File: src/rtl/fifo_pkg.sv
// rtl/fifo_pkg.sv - shared Gray-code helpers and defaults for the dual-clock FIFO controllers
package fifo_pkg;

  localparam int SYNC_STAGES_DEFAULT = 2;
  localparam int GRAY_FN_W           = 32;

  // Callers zero-extend into GRAY_FN_W and cast the result back to their own width.
  function automatic logic [GRAY_FN_W-1:0] bin2gray(input logic [GRAY_FN_W-1:0] bin);
    return bin ^ (bin >> 1);
  endfunction

  // Prefix XOR from the MSB down, done in log2 doubling steps.
  function automatic logic [GRAY_FN_W-1:0] gray2bin(input logic [GRAY_FN_W-1:0] gray);
    logic [GRAY_FN_W-1:0] bin;
    bin = gray;
    for (int s = 1; s < GRAY_FN_W; s = s * 2) begin
      bin = bin ^ (bin >> s);
    end
    return bin;
  endfunction

endpackage

File: src/rtl/fifo_gray_sync.sv
// rtl/fifo_gray_sync.sv - multi-flop synchroniser for a Gray-coded pointer crossing clock domains
module fifo_gray_sync #(
  parameter int WIDTH  = 4,
  parameter int STAGES = 2
) (
  input  logic             clk_i,
  input  logic             rst_ni,
  input  logic [WIDTH-1:0] d_i,
  output logic [WIDTH-1:0] q_o
);

  logic [WIDTH-1:0] sync_q [STAGES];

  always_ff @(posedge clk_i or negedge rst_ni) begin
    if (!rst_ni) begin
      for (int i = 0; i < STAGES; i++) begin
        sync_q[i] <= '0;
      end
    end else begin
      sync_q[0] <= d_i;
      for (int i = 1; i < STAGES; i++) begin
        sync_q[i] <= sync_q[i-1];
      end
    end
  end

  assign q_o = sync_q[STAGES-1];

endmodule

File: src/rtl/async_fifo_wr_ctrl.sv
// rtl/async_fifo_wr_ctrl.sv - write-side pointer, full/almost-full/level flags and overflow for the dual-clock FIFO
module async_fifo_wr_ctrl
  import fifo_pkg::*;
#(
  parameter int ADDR_WIDTH  = 3,
  parameter int SYNC_STAGES = SYNC_STAGES_DEFAULT,
  parameter int AFULL_LEVEL = 6
) (
  input  logic                  W_CLK,
  input  logic                  W_RST,
  input  logic                  wr_inc,
  input  logic                  wr_clr_ovf,
  input  logic [ADDR_WIDTH:0]   gray_rd_ptr,
  output logic                  wr_en,
  output logic [ADDR_WIDTH-1:0] wr_addr,
  output logic [ADDR_WIDTH:0]   gray_wr_ptr,
  output logic                  wr_full,
  output logic                  wr_afull,
  output logic [ADDR_WIDTH:0]   wr_level,
  output logic                  wr_ovf
);

  localparam int               PTR_W     = ADDR_WIDTH + 1;
  localparam logic [PTR_W-1:0] AFULL_THR = PTR_W'(AFULL_LEVEL);

  logic [PTR_W-1:0] wb_q, wb_d;
  logic [PTR_W-1:0] gray_q, gray_d;
  logic [PTR_W-1:0] level_q, level_d;
  logic             full_q, full_d;
  logic             afull_q, afull_d;
  logic             ovf_q, ovf_d;
  logic [PTR_W-1:0] rq;
  logic [PTR_W-1:0] rq_bin;

  fifo_gray_sync #(
    .WIDTH  (PTR_W),
    .STAGES (SYNC_STAGES)
  ) u_rd_sync (
    .clk_i  (W_CLK),
    .rst_ni (W_RST),
    .d_i    (gray_rd_ptr),
    .q_o    (rq)
  );

  assign wr_en = wr_inc & ~full_q;

  // Flags are computed from the post-write pointer so a write at edge N is reflected right after N.
  always_comb begin
    wb_d    = wb_q + PTR_W'(wr_en);
    gray_d  = PTR_W'(bin2gray(32'(wb_d)));
    rq_bin  = PTR_W'(gray2bin(32'(rq)));
    full_d  = (gray_d == {~rq[ADDR_WIDTH:ADDR_WIDTH-1], rq[ADDR_WIDTH-2:0]});
    level_d = wb_d - rq_bin;
    afull_d = (level_d >= AFULL_THR);
    ovf_d   = (wr_inc & full_q) | (ovf_q & ~wr_clr_ovf);
  end

  always_ff @(posedge W_CLK or negedge W_RST) begin
    if (!W_RST) begin
      wb_q    <= '0;
      gray_q  <= '0;
      level_q <= '0;
      full_q  <= 1'b0;
      afull_q <= 1'b0;
      ovf_q   <= 1'b0;
    end else begin
      wb_q    <= wb_d;
      gray_q  <= gray_d;
      level_q <= level_d;
      full_q  <= full_d;
      afull_q <= afull_d;
      ovf_q   <= ovf_d;
    end
  end

  assign wr_addr     = wb_q[ADDR_WIDTH-1:0];
  assign gray_wr_ptr = gray_q;
  assign wr_full     = full_q;
  assign wr_afull    = afull_q;
  assign wr_level    = level_q;
  assign wr_ovf      = ovf_q;

endmodule

File: config.mk
export PLATFORM = asap7
export DESIGN_NAME = async_fifo_wr_ctrl
export DESIGN_NICKNAME = d
export VERILOG_FILES = /design/src/rtl/fifo_pkg.sv /design/src/rtl/fifo_gray_sync.sv /design/src/rtl/async_fifo_wr_ctrl.sv
export SDC_FILE = /design/constraint.sdc
export NUM_CORES = 1
export LEC_CHECK = 0
export ABC_AREA = 1
export BUFFER_PORTS_ARGS = -buffer_cell BUFx2_ASAP7_75t_R
export CAP_MARGIN = 10
export CELL_PAD_IN_SITES_DETAIL_PLACEMENT = 1
export CELL_PAD_IN_SITES_GLOBAL_PLACEMENT = 1
export CORE_MARGIN = 2
export CORE_UTILIZATION = 44
export CORNER = TC
export DETAILED_ROUTE_END_ITERATION = 10
export PLACE_DENSITY = 0.91
export SYNTH_ARGS = -nofsm -noshare
export SYNTH_HDL_FRONTEND = slang
export SYNTH_SLANG_ARGS = --single-unit
File: constraint.sdc
# times in ps, capacitances in fF
create_clock -name W_CLK -period 500 [get_ports W_CLK]
set_clock_uncertainty 15 [all_clocks]
set_input_delay 25 -clock W_CLK [delete_from_list [all_inputs] [get_ports W_CLK]]
set_output_delay 25 -clock W_CLK [all_outputs]
set_load 10 [all_outputs]
# After elaboration in Yosys (flattened, before gate mapping)

Cells that the tools add are included.

Register bits after elaboration: 23
Output and inout bits: 15
Word-level logic and storage cells: 25

Add/sub/neg operators: 2
Order comparisons: 1
Eq/ne operators: 1
Bitwise logic cells: 13

Operators by type and width:

| cell                  | count |
|---|---|
| $xor A4 B1 Y4 const B | 3 |
| $xor A4 B3 Y4         | 2 |
| $add A4 B1 Y4         | 1 |
| $eq A4 B4 Y1          | 1 |
| $ge A4 B3 Y1 const B  | 1 |
| $sub A4 B4 Y4         | 1 |
| $xor A4 B2 Y4         | 1 |
| $and A1 B1 Y1         | 3 |
| $not A1 Y1            | 2 |
| $not A2 Y2            | 1 |
| $or A1 B1 Y1          | 1 |

# Depth between registers and ports, before layout

Gate-level depths: netlist (run 1).

Depth after elaboration: 7
Gate-level depth with buffers: 11
Gate-level depth less buffers: 11

# Cells and area by module

Synthesis (run 1) repeated with hierarchy kept, for this count alone.

Cell total of the unflattened synthesis: 127
Area total of the unflattened synthesis: 18.094 um2

Modules (own cells, without submodules):

| module             | times used | cells each | area an instance (um2) | seq. area each (um2) |
|---|---|---|---|---|
| async_fifo_wr_ctrl | 1          | 106        | 14.143                 | 5.307 |
| fifo_gray_sync     | 1          | 21         | 3.951                  | 3.033 |

# Worst setup path after synthesis (run 1)

OpenSTA, ideal clock, no wires.

Path kind: flip-flop to flip-flop
Start: reg u_rd_sync.sync_q (netlist bit u_rd_sync.q_o[3])
End: reg afull_q (netlist: wr_afull)
Library setup time: 25.4 ps
Data arrival time: 321.9 ps
Setup slack: 137.7 ps
Stages on the path, launching flop included: 10
Period minus slack after synthesis: 362.3 ps
Cells stage by stage: DFFASRHQNx1 > XOR2x2 > XOR2x2 > XOR2x1 > OA21x2 > FAx1 > INVx1 > FAx1 > NAND2x1 > OAI21x1

Cells in the longest elaborated chain, start to end: 7

Ends and longest elaborated chain:

| what                              | line                     | text |
|---|---|---|
| from (decl)                       | fifo_gray_sync.sv:12     | `logic [WIDTH-1:0] sync_q [STAGES];` |
| from (signal, indexed assignment) | fifo_gray_sync.sv:22     | `sync_q[i] <= sync_q[i-1];` |
| $xor A4 B3 Y4                     | fifo_pkg.sv:17           | `bin = bin ^ (bin >> s);` |
| $xor A4 B2 Y4                     | fifo_pkg.sv:17           |  |
| $xor A4 B1 Y4 (3 in series)       | fifo_pkg.sv:17           |  |
| $sub A4 B4 Y4                     | async_fifo_wr_ctrl.sv:53 | `level_d = wb_d - rq_bin;` |
| named net level_d[2]              | async_fifo_wr_ctrl.sv:28 | `logic [PTR_W-1:0] level_q, level_d;` |
| $ge A4 B3 Y1                      | async_fifo_wr_ctrl.sv:54 | `afull_d = (level_d >= AFULL_THR);` |
| named net afull_d                 | async_fifo_wr_ctrl.sv:30 | `logic afull_q, afull_d;` |
| to (signal assigned)              | async_fifo_wr_ctrl.sv:71 | `afull_q <= afull_d;` |
| to (decl)                         | async_fifo_wr_ctrl.sv:30 |  |

The timed path passes the listed nets, and every way through them passes these cells.

# Worst setup path in the final report (run 1)

Ends and elaborated chain as after synthesis.

==> results of run 1 <==
==> tightest hold or removal path, stage by stage <==
cell   delay [ps]
BUFx2          15
BUFx2          17
BUFx2          17
BUFx2          17
==> state kept, by name, summed over array words and instances, names as in the netlist <==
name	flops
u_rd_sync.sync_q	4
wb_q	3
u_rd_sync.q_o	4
wr_afull	1
wr_full	1
wr_level	4
wr_ovf	1
gray_wr_ptr	4
==> per-stage QoR <==
stage	hold WS, ps	cell area (um2)
3_5_place_dp	15.5	20.1
5_1_grt	1.11	21.8
3_3_place_gp	15.4	20.1
6_report	3.18	21.8
2_1_floorplan	-11.2	17.5
4_1_cts	1.69	21.8
==> cells by family (layout without fill, tap and decap cells) <==
family / Yosys count / count (layout) / share of synthesized area (%)
AO/OA/AOI/OAI: 18 / 18 / 12.7
AND/OR/NAND/NOR: 33 / 33 / 20.4
XOR/XNOR: 4 / 4 / 4.04
other: 1 / 22 / 0.264
buffers and inverters: 34 / 76 / 9.93
adder cells (fa/ha/maj): 2 / 2 / 2.46
flip-flops: 22 / 22 / 50.3
==> area by class of cell <==
cell class / count / area [um2] / area share [%]
multi-input combinational: 57 / 6.56 / 30.1
sequential: 22 / 8.34 / 38.2
tie: 22 / 0.962 / 4.41
inverter: 31 / 1.40 / 6.41
timing repair buffer: 41 / 2.99 / 13.7
clock buffer: 3 / 0.219 / 1.00
clock inverter: 1 / 0.0729 / 0.334
tap: 44 / 1.28 / 5.88
==> report_power, final <==
group / internal, mW / switching (mW)
registers: 0.0714 / 0.0139
logic: 0.0501 / 0.132
clock network: 0.00708 / 0.0167
total: 0.129 / 0.163
==> metal layers <==
metal | global-route usage (%) | share of wire [%]
M2 | 7.26 | 36
M5 | 1.20 | 2.7
M3 | 8.03 | 51
M7 | 0 | 0
M4 | 2.09 | 10
M6 | 0 | 0
==> cells in the final DEF, fill, tap and decap left out, drive strengths merged, types with 4 or more instances in the layout <==
master | Yosys | final
AOI21 | 6 | 6
BUF | 3 | 44
DFFASRHQN | 22 | 22
INV | 31 | 32
NAND2 | 12 | 12
NAND3 | 4 | 4
NOR2 | 13 | 13
OAI21 | 10 | 10
TIEHI | 1 | 22
XOR2 | 4 | 4
==> worst max-delay path by stage <==
| stage | from | to | slack [ps] | cells past startpoint |
|---|---|---|---|---|
| after floorplan | u_rd_sync.q_o[3]$_DFF_PN0_ | wr_afull$_DFF_PN0_ | 138 | 9 |
| after global placement | u_rd_sync.q_o[3]$_DFF_PN0_ | wr_afull$_DFF_PN0_ | 130 | 9 |
| after detailed placement | u_rd_sync.q_o[3]$_DFF_PN0_ | wr_afull$_DFF_PN0_ | 120 | 9 |
| after CTS | u_rd_sync.q_o[3]$_DFF_PN0_ | wr_afull$_DFF_PN0_ | 116 | 9 |
| after global routing | u_rd_sync.q_o[3]$_DFF_PN0_ | wr_afull$_DFF_PN0_ | 106 | 9 |
| final | u_rd_sync.q_o[3]$_DFF_PN0_ | wr_afull$_DFF_PN0_ | 119 | 9 |
==> results.py, run 1 <==
metrics = {
    "run_status": {
        "status": "finished clean",
    },
    "critical_path": {
        "cp.required_ps": 535,
        "path_class": "reg2reg",
        "slowest_stage": "DFFASRHQNx1",
        "crit_family": "XOR/XNOR gates",
        "reg2reg_slack_ps": 119,
        "setup.worst_path.end_class": "flip-flop",
        "critPathLaunchType": "flip-flop",
        "crit_fanout": 4,
        "r2r_end": "wr_afull$_DFF_PN0_",
        "critPathArrivalTime_ps": 416,
        "crit-reg2reg-launch": "u_rd_sync.q_o[3]$_DFF_PN0_",
        "crit_chain": "XOR2x2 > XOR2x2 > XOR2x1 > OA21x2 > FAx1 > INVx1 > FAx1 > NAND2x1 > OAI21x1",
        "reg2regPathDepth": 9,
        "critical_path_buf_inv_count": 1,
        "critPathMaxStageDelay_ps": 84,
    },
    "synth": {
        "synthTopCellsByArea": "DFFASRHQNx1, INVx1, OAI21x1",
        "synth_most_common_cell": "INVx1",
        "synthArstFlopShare_pct": 100,
        "syn_area_um2": 16.6,
        "syn_inst": 114,
        "yosysWarnings": 1,
        "avgSynthCellArea_um2": 0.146,
        "synth-seq-cells": 22,
        "synth_cell_type_count": 19,
        "ys_seq_area_share_pct": 50.3,
        "ys.flop_type": "DFFASRHQNx1",
        "post-synth-top-area-fraction_pct": 50.3,
        "yosys.area.top_type": "DFFASRHQNx1",
        "yosys-top-cells-count": "INVx1, DFFASRHQNx1, NOR2x1",
    },
    "timing": {
        "setup_viol": 0,
        "tightest_slew_ps": 93.0,
        "fin_crit_ps": 381,
        "setup_ws_ps": 119,
        "min_period_over_period_pct": 76.2,
        "hold_violations": 0,
        "timing.fmax_mhz": 2620,
        "drv_slew": 0,
        "rsz0062_at_grt": "no",
        "tns_ps": 0,
        "slew_headroom_pct": 70.9,
    },
    "drt": {
        "dr_wl_m3_um": 150,
        "dr.pass1.iters": 2,
        "drtIter0Drc": 29,
        "avgRoutedWirePerCell_um": 1.33,
        "num_vias": 1053,
        "post-route-drc-count": 0,
        "wl_m4_um": 30,
        "ant_nets": 0,
        "m2Wirelength_um": 105,
        "via_per_inst": 4.76,
        "drt_wl_total_um": 295,
    },
    "floorplan": {
        "io_pins": 23,
        "core-area_um2": 35.9,
        "dieArea_um2": 103,
        "initial_core_util_pct": 46.2,
        "dieWidth_um": 10.1,
        "rows": 22,
        "die_h_um": 10.1,
    },
    "cells_and_area": {
        "post-route-util_pct": 60.8,
        "area_growth_pct": 31.5,
        "num-fill-cells": 276,
        "drive_gt1_share_pct": 30.5,
        "fin_nets": 188,
        "diodes": 0,
        "stdcell_count": 221,
    },
    "cts": {
        "clock_latency_ps": 50,
        "cts_tree": "done",
        "cts_hold_buffers": 19,
        "numCtsBuffers": 3,
        "cts_num_sinks": 22,
        "path_clk_slew_ps": 41,
        "h-tree-depth": 1,
        "cts_buffer_depth": 2,
        "cts-root-buf": "BUFx2",
        "post-cts-setup-buffers": 0,
        "post_cts_resize_count": 0,
    },
    "hold_path": {
        "hold_depth": 4,
        "hold_class": "in2reg",
        "worst_hold_path.endpoint": "u_rd_sync.sync_q[5]$_DFF_PN0_",
        "hp-start": "gray_rd_ptr[1]",
    },
    "global_route": {
        "grt_pass1_wl_um": 496,
        "grt_remaining_overflow": 0,
        "grt_max_degree": 23,
        "grt_usage_pct": 3.83,
        "grt_pass1_vias": 1121,
    },
    "place": {
        "gp_congestion": 0.502,
        "place_inst": 198,
        "port_buffers": 22,
        "dpl.hpwl_um": 233,
        "pre_cts_slack_ps": 120,
    },
    "pwr": {
        "p_leak_nw": 12.3,
        "ir_drop_v": 0.00307,
        "power_density_nw_per_um2": 13300,
        "total_power_uw": 291,
    },
    "run": {
        "cap_violations": 0,
    },
}
(Power assumes the default switching activity.)
==> inputs of run 2 (changes only) <==
- ABC_AREA: 1 -> 0
- PLACE_DENSITY: 0.91 -> 0.9
- clock period: 500 -> 393 ps (I/O delays scaled with it)
==> results.py, run 2 <==
metrics = {
    "critical_path": {
        "cp.required_ps": 415,
        "crit_fanout": 2,
        "path_class": "reg2reg",
        "critPathArrivalTime_ps": 396,
        "critPathLaunchType": "flip-flop",
        "reg2regPathDepth": 10,
        "setup.worst_path.end_class": "flip-flop",
    },
    "timing": {
        "tightest_slew_ps": 92.2,
        "fin_crit_ps": 375,
        "min_period_over_period_pct": 95.4,
        "rsz0062_at_grt": "no",
        "setup_viol": 0,
        "drv_slew": 0,
        "slew_headroom_pct": 71.2,
        "tns_ps": 0,
        "hold_violations": 0,
        "hold_ws_ps": 0.929,
        "setup_ws_ps": 18.2,
        "timing.fmax_mhz": 2670,
    },
    "pwr": {
        "intPower_uw": 204,
        "pwr-share-seq_pct": 28.6,
        "p_sw_uw": 187,
        "total_power_uw": 391,
        "sw_frac_of_total_pct": 47.8,
        "comb_power_share_pct": 62.2,
        "ir_drop_v": 0.0119,
        "p_clk_share_pct": 9.2,
        "power_density_nw_per_um2": 19600,
        "p_leak_nw": 11.7,
    },
    "cells_and_area": {
        "fin_area_um2": 19.9,
        "num-fill-cells": 229,
        "diodes": 0,
        "area_growth_pct": 39.6,
        "final_cell_mix": "BUFx2, INVx1, DFFASRHQNx1, TIEHIx1, XNOR2x2",
        "layout_commonest_cell": "BUFx2",
        "fin_nets": 162,
        "drive_gt1_share_pct": 42.4,
    },
    "drt": {
        "num_vias": 884,
        "wl_m4_um": 26,
        "dr.pass1.iters": 3,
        "ant_nets": 0,
        "avgRoutedWirePerCell_um": 1.33,
        "drtIter0Drc": 20,
        "drt_wl_total_um": 254,
        "dr_wl_m3_um": 128,
        "m2Wirelength_um": 93,
        "post-route-drc-count": 0,
        "via_per_inst": 4.63,
    },
    "place": {
        "gp_congestion": 0.465,
        "port_buffers": 22,
        "pre_cts_slack_ps": 13.1,
        "placed_cell_area_um2": 18.0,
        "dpl.hpwl_um": 199,
    },
    "hold_path": {
        "hold_class": "in2reg",
        "hold_depth": 4,
    },
    "synth": {
        "syn_inst": 83,
        "avgSynthCellArea_um2": 0.172,
        "synth-seq-cells": 22,
        "syn_area_um2": 14.2,
        "yosysWarnings": 1,
        "synthArstFlopShare_pct": 100,
        "synth_cell_type_count": 23,
        "yosys.area.top_type": "DFFASRHQNx1",
        "synth_most_common_cell": "INVx1",
        "post-synth-top-area-fraction_pct": 58.5,
        "ys.flop_type": "DFFASRHQNx1",
        "synthTopCellsByArea": "DFFASRHQNx1, INVx1, XNOR2x2",
        "ys_seq_area_share_pct": 58.5,
        "yosys-top-cells-count": "INVx1, DFFASRHQNx1, XNOR2x2",
    },
    "global_route": {
        "grt_usage_pct": 3.46,
        "grt_max_degree": 23,
        "grt_pass1_wl_um": 413,
        "grt_pass1_vias": 862,
        "grt_remaining_overflow": 0,
    },
    "floorplan": {
        "dieWidth_um": 9.69,
        "core-area_um2": 30.3,
        "dieArea_um2": 93.9,
        "initial_core_util_pct": 47.0,
        "io_pins": 23,
        "rows": 20,
        "die_h_um": 9.69,
    },
    "cts": {
        "cts-root-buf": "BUFx2",
        "cts_num_sinks": 22,
        "clock_latency_ps": 48,
        "path_clk_slew_ps": 38,
        "numCtsBuffers": 3,
        "cts_tree": "done",
        "post_cts_resize_count": 0,
        "cts_buffer_depth": 2,
        "h-tree-depth": 1,
    },
    "run_status": {
        "status": "finished clean",
    },
    "run": {
        "cap_violations": 0,
    },
}
==> run 2: cell count changes after synthesis, sizes merged, moves of 4 or more <==
cell	change
XNOR2	+10
AOI21	-5
INV	-7
NAND3	-4
NAND2	-8
NOR2	-12
OAI21	-9
==> run 2: metal layers <==
metal  GRT usage, %  vias up  share of wire (%)
M7                0        -                  0
M6                0        0                  0
M3             7.33       43                 50
M2             6.88      495                 37
M1                -      337                  -
M5            0.675        0                2.0
M4             1.87        9                 10
==> run 2: through the flow <==
stage                     util [%]  instances
after floorplan                  -        104
after global placement        59.4        167
after detailed placement      59.4        167
after CTS                     65.3        190
after global routing          65.6        191
final                         65.6        191
==> run 2: worst max-delay path: stages (launching register included) <==
cell and delay (ps):
DFFASRHQNx1 72, XOR2x2 47, XNOR2x1 31, XOR2x1 35, NOR2x1 19, FAx1 23
INVx1 18, FAx1 26, XNOR2x2 43, XNOR2x1 15, AO21x1 19
==> run 2: cell type report <==
class / instances / area, um2 / share of cell area (%)
inverters: 24 / 1.05 / 5.28
tie cells: 22 / 0.962 / 4.84
flip-flops and latches: 22 / 8.34 / 41.9
clock buffers: 4 / 0.394 / 1.98
multi-input cells: 36 / 4.81 / 24.2
repair buffers: 43 / 3.16 / 15.9
well taps: 40 / 1.17 / 5.87
==> run 2: path summary, 6_finish.rpt <==
kind	startpoint	endpoint	slack, ps
setup / recovery	u_rd_sync.q_o[2]$_DFF_PN0_	wr_afull$_DFF_PN0_	18
hold / removal	gray_rd_ptr[3]	u_rd_sync.sync_q[7]$_DFF_PN0_	0.9
setup reg to reg	u_rd_sync.q_o[2]$_DFF_PN0_	wr_afull$_DFF_PN0_	18
hold reg to reg	u_rd_sync.sync_q[6]$_DFF_PN0_	u_rd_sync.q_o[2]$_DFF_PN0_	30
max in group asynchronous	W_RST	u_rd_sync.q_o[0]$_DFF_PN0_	327
min in group asynchronous	W_RST	wr_afull$_DFF_PN0_	8
==> run 2: cell families (layout without fill, tap and decap cells) <==
group	after synthesis	count (layout)	share of synthesized area [%]
other cells	1	22	0.307
xor+xnor	15	15	17.5
fa+ha+maj	2	2	2.87
buf+inv	24	71	7.37
flops	22	22	58.5
compound gates	5	5	3.89
simple gates	14	14	9.52
==> run 2: power groups by stage <==
stage	clock network, mW	registers [mW]	logic, mW
2_1_floorplan	0	0.113	0.202
3_3_place_gp	0	0.113	0.238
3_5_place_dp	0	0.114	0.241
4_1_cts	0.0364	0.112	0.246
5_1_grt	0.0373	0.114	0.253
6_report	0.0359	0.112	0.243
==> run 2: what timing repair did <==
item | CTS | global route
setup buffers | 0 | 1
hold endpoints to repair | 27 | 0
setup endpoints to repair | 0 | 1
hold buffers | 19 | 0
==> inputs of run 3 (changes only) <==
- ABC_CLOCK_PERIOD_IN_PS: unset -> 350
- clock period: 393 -> 350 ps (I/O delays scaled with it)
==> results.py, run 3 (synthesis gave the netlist of run 2 again) <==
metrics = {
    "timing": {
        "rsz0062_at_grt": "yes",
        "tightest_slew_ps": 93.8,
        "hold_violations": 0,
        "timing.fmax_mhz": 2750,
        "setup_viol": 1,
        "setup_ws_ps": -13.3,
        "fin_crit_ps": 363,
        "hold_ws_ps": 5.88,
        "drv_slew": 0,
        "min_period_over_period_pct": 104,
        "slew_headroom_pct": 70.7,
    },
    "drt": {
        "num_vias": 932,
        "drtIter0Drc": 10,
        "avgRoutedWirePerCell_um": 1.53,
        "via_per_inst": 4.66,
        "dr.pass1.iters": 2,
        "post-route-drc-count": 0,
        "drt_wl_total_um": 306,
        "ant_nets": 0,
    },
    "hold_path": {
        "hold_class": "in2async",
    },
    "critical_path": {
        "cp.required_ps": 371,
        "critPathLaunchType": "flip-flop",
        "reg2reg_slack_ps": -13,
        "path_class": "reg2reg",
        "critPathArrivalTime_ps": 384,
        "reg2regPathDepth": 10,
        "crit_fanout": 2,
        "setup.worst_path.end_class": "flip-flop",
        "crit-reg2reg-launch": "u_rd_sync.q_o[3]$_DFF_PN0_",
        "crit_start": "u_rd_sync.q_o[3]$_DFF_PN0_",
    },
    "pwr": {
        "ir_drop_v": 0.0137,
        "power_density_nw_per_um2": 21700,
        "p_leak_nw": 12.4,
        "total_power_uw": 447,
    },
    "global_route": {
        "grt_usage_pct": 4.21,
        "grt_remaining_overflow": 0,
        "grt_pass1_vias": 995,
        "grt_pass1_wl_um": 478,
        "grt_max_degree": 23,
    },
    "cts": {
        "clock_latency_ps": 48,
        "cts-root-buf": "BUFx2",
        "cts_tree": "done",
        "path_clk_slew_ps": 37,
        "cts_buffer_depth": 2,
        "h-tree-depth": 1,
        "cts_num_sinks": 22,
        "post_cts_resize_count": 0,
        "numCtsBuffers": 3,
    },
    "cells_and_area": {
        "layout_commonest_cell": "BUFx2",
        "area_growth_pct": 44.7,
        "diodes": 0,
        "num-fill-cells": 245,
        "drive_gt1_share_pct": 45.6,
        "post-route-util_pct": 68.0,
        "fin_nets": 171,
        "multi_input_area_um2": 4.81,
        "final_cell_mix": "BUFx2, INVx1, DFFASRHQNx1, TIEHIx1, BUFx3",
        "seq_area_um2": 8.34,
    },
    "floorplan": {
        "initial_core_util_pct": 47.0,
        "dieWidth_um": 9.69,
        "die_h_um": 9.69,
        "rows": 20,
        "io_pins": 23,
        "dieArea_um2": 93.9,
        "core-area_um2": 30.3,
    },
    "place": {
        "dpl.hpwl_um": 215,
        "pre_cts_slack_ps": -10.5,
        "gp_congestion": 0.465,
        "port_buffers": 22,
    },
    "run_status": {
        "failed_checks": "setup timing",
        "status": "complete, but fails checks",
    },
    "run": {
        "cap_violations": 0,
    },
}
==> run 3: changes by cell type in the layout (fill, tap and decap cells not counted) <==
cell	change
BUFx3	+5
BUFx2	+4
==> run 3: critical path, cell delays in order, from the launching register on <==
cell and delay, ps:
DFFASRHQNx1 70, XOR2x2 43, XNOR2x1 26, XOR2x1 30, NOR2x1 18, FAx1 25
INVx1 18, FAx1 26, XNOR2x2 43, XNOR2x1 15, AO21x1 19
==> run 3: through the flow <==
stage	area (um2)	std cells	TNS, ps
3_5_place_dp	18.5	172	-10.5
2_1_floorplan	15.2	104	-46.7
6_report	20.6	200	-13.3
5_1_grt	20.6	200	-28.2
3_3_place_gp	18.5	172	0
4_1_cts	20.5	199	-12.6
==> run 3: timing repair <==
item	4_1_cts	5_1_grt
endpoints found under the setup margin	1	2
setup buffers	0	1
hold buffers	23	0
hold endpoints to repair	27	0
pin swaps	2	0
==> run 3: report_power, final <==
group / leakage (nW) / internal [mW] / switching, mW / total [mW]
clock network: 0.443 / 0.0184 / 0.0221 / 0.0406
logic: 8.09 / 0.106 / 0.175 / 0.281
registers: 3.91 / 0.108 / 0.0172 / 0.126
total: 12.4 / 0.232 / 0.215 / 0.447
==> run 3: layout make-up <==
cell class / instances / area share, %
inverter: 24 / 5.09
timing repair buffer: 52 / 18.9
tie: 22 / 4.67
sequential: 22 / 40.5
clock buffer: 4 / 1.91
multi-input combinational: 36 / 23.3
tap: 40 / 5.66
==> run 3: path summary, 6_finish.rpt <==
check	endpoint
min in group W_CLK	wr_ovf$_DFF_PN0_
worst max-delay path	wr_afull$_DFF_PN0_
worst min-delay path	gray_wr_ptr[2]$_DFF_PN0_
worst max register to register	wr_afull$_DFF_PN0_
worst min register to register	u_rd_sync.q_o[0]$_DFF_PN0_
max in group asynchronous	gray_wr_ptr[3]$_DFF_PN0_
==> run 3: metal layers <==
metal | up-vias | wire [um] | GRT usage (%)
M4 | 13 | 30 | 2.04
M1 | 354 | - | -
M3 | 37 | 170 | 9.92
M2 | 528 | 94 | 6.86
M5 | 0 | 10 | 1.44
M7 | - | 0 | 0
M6 | 0 | 0 | 0
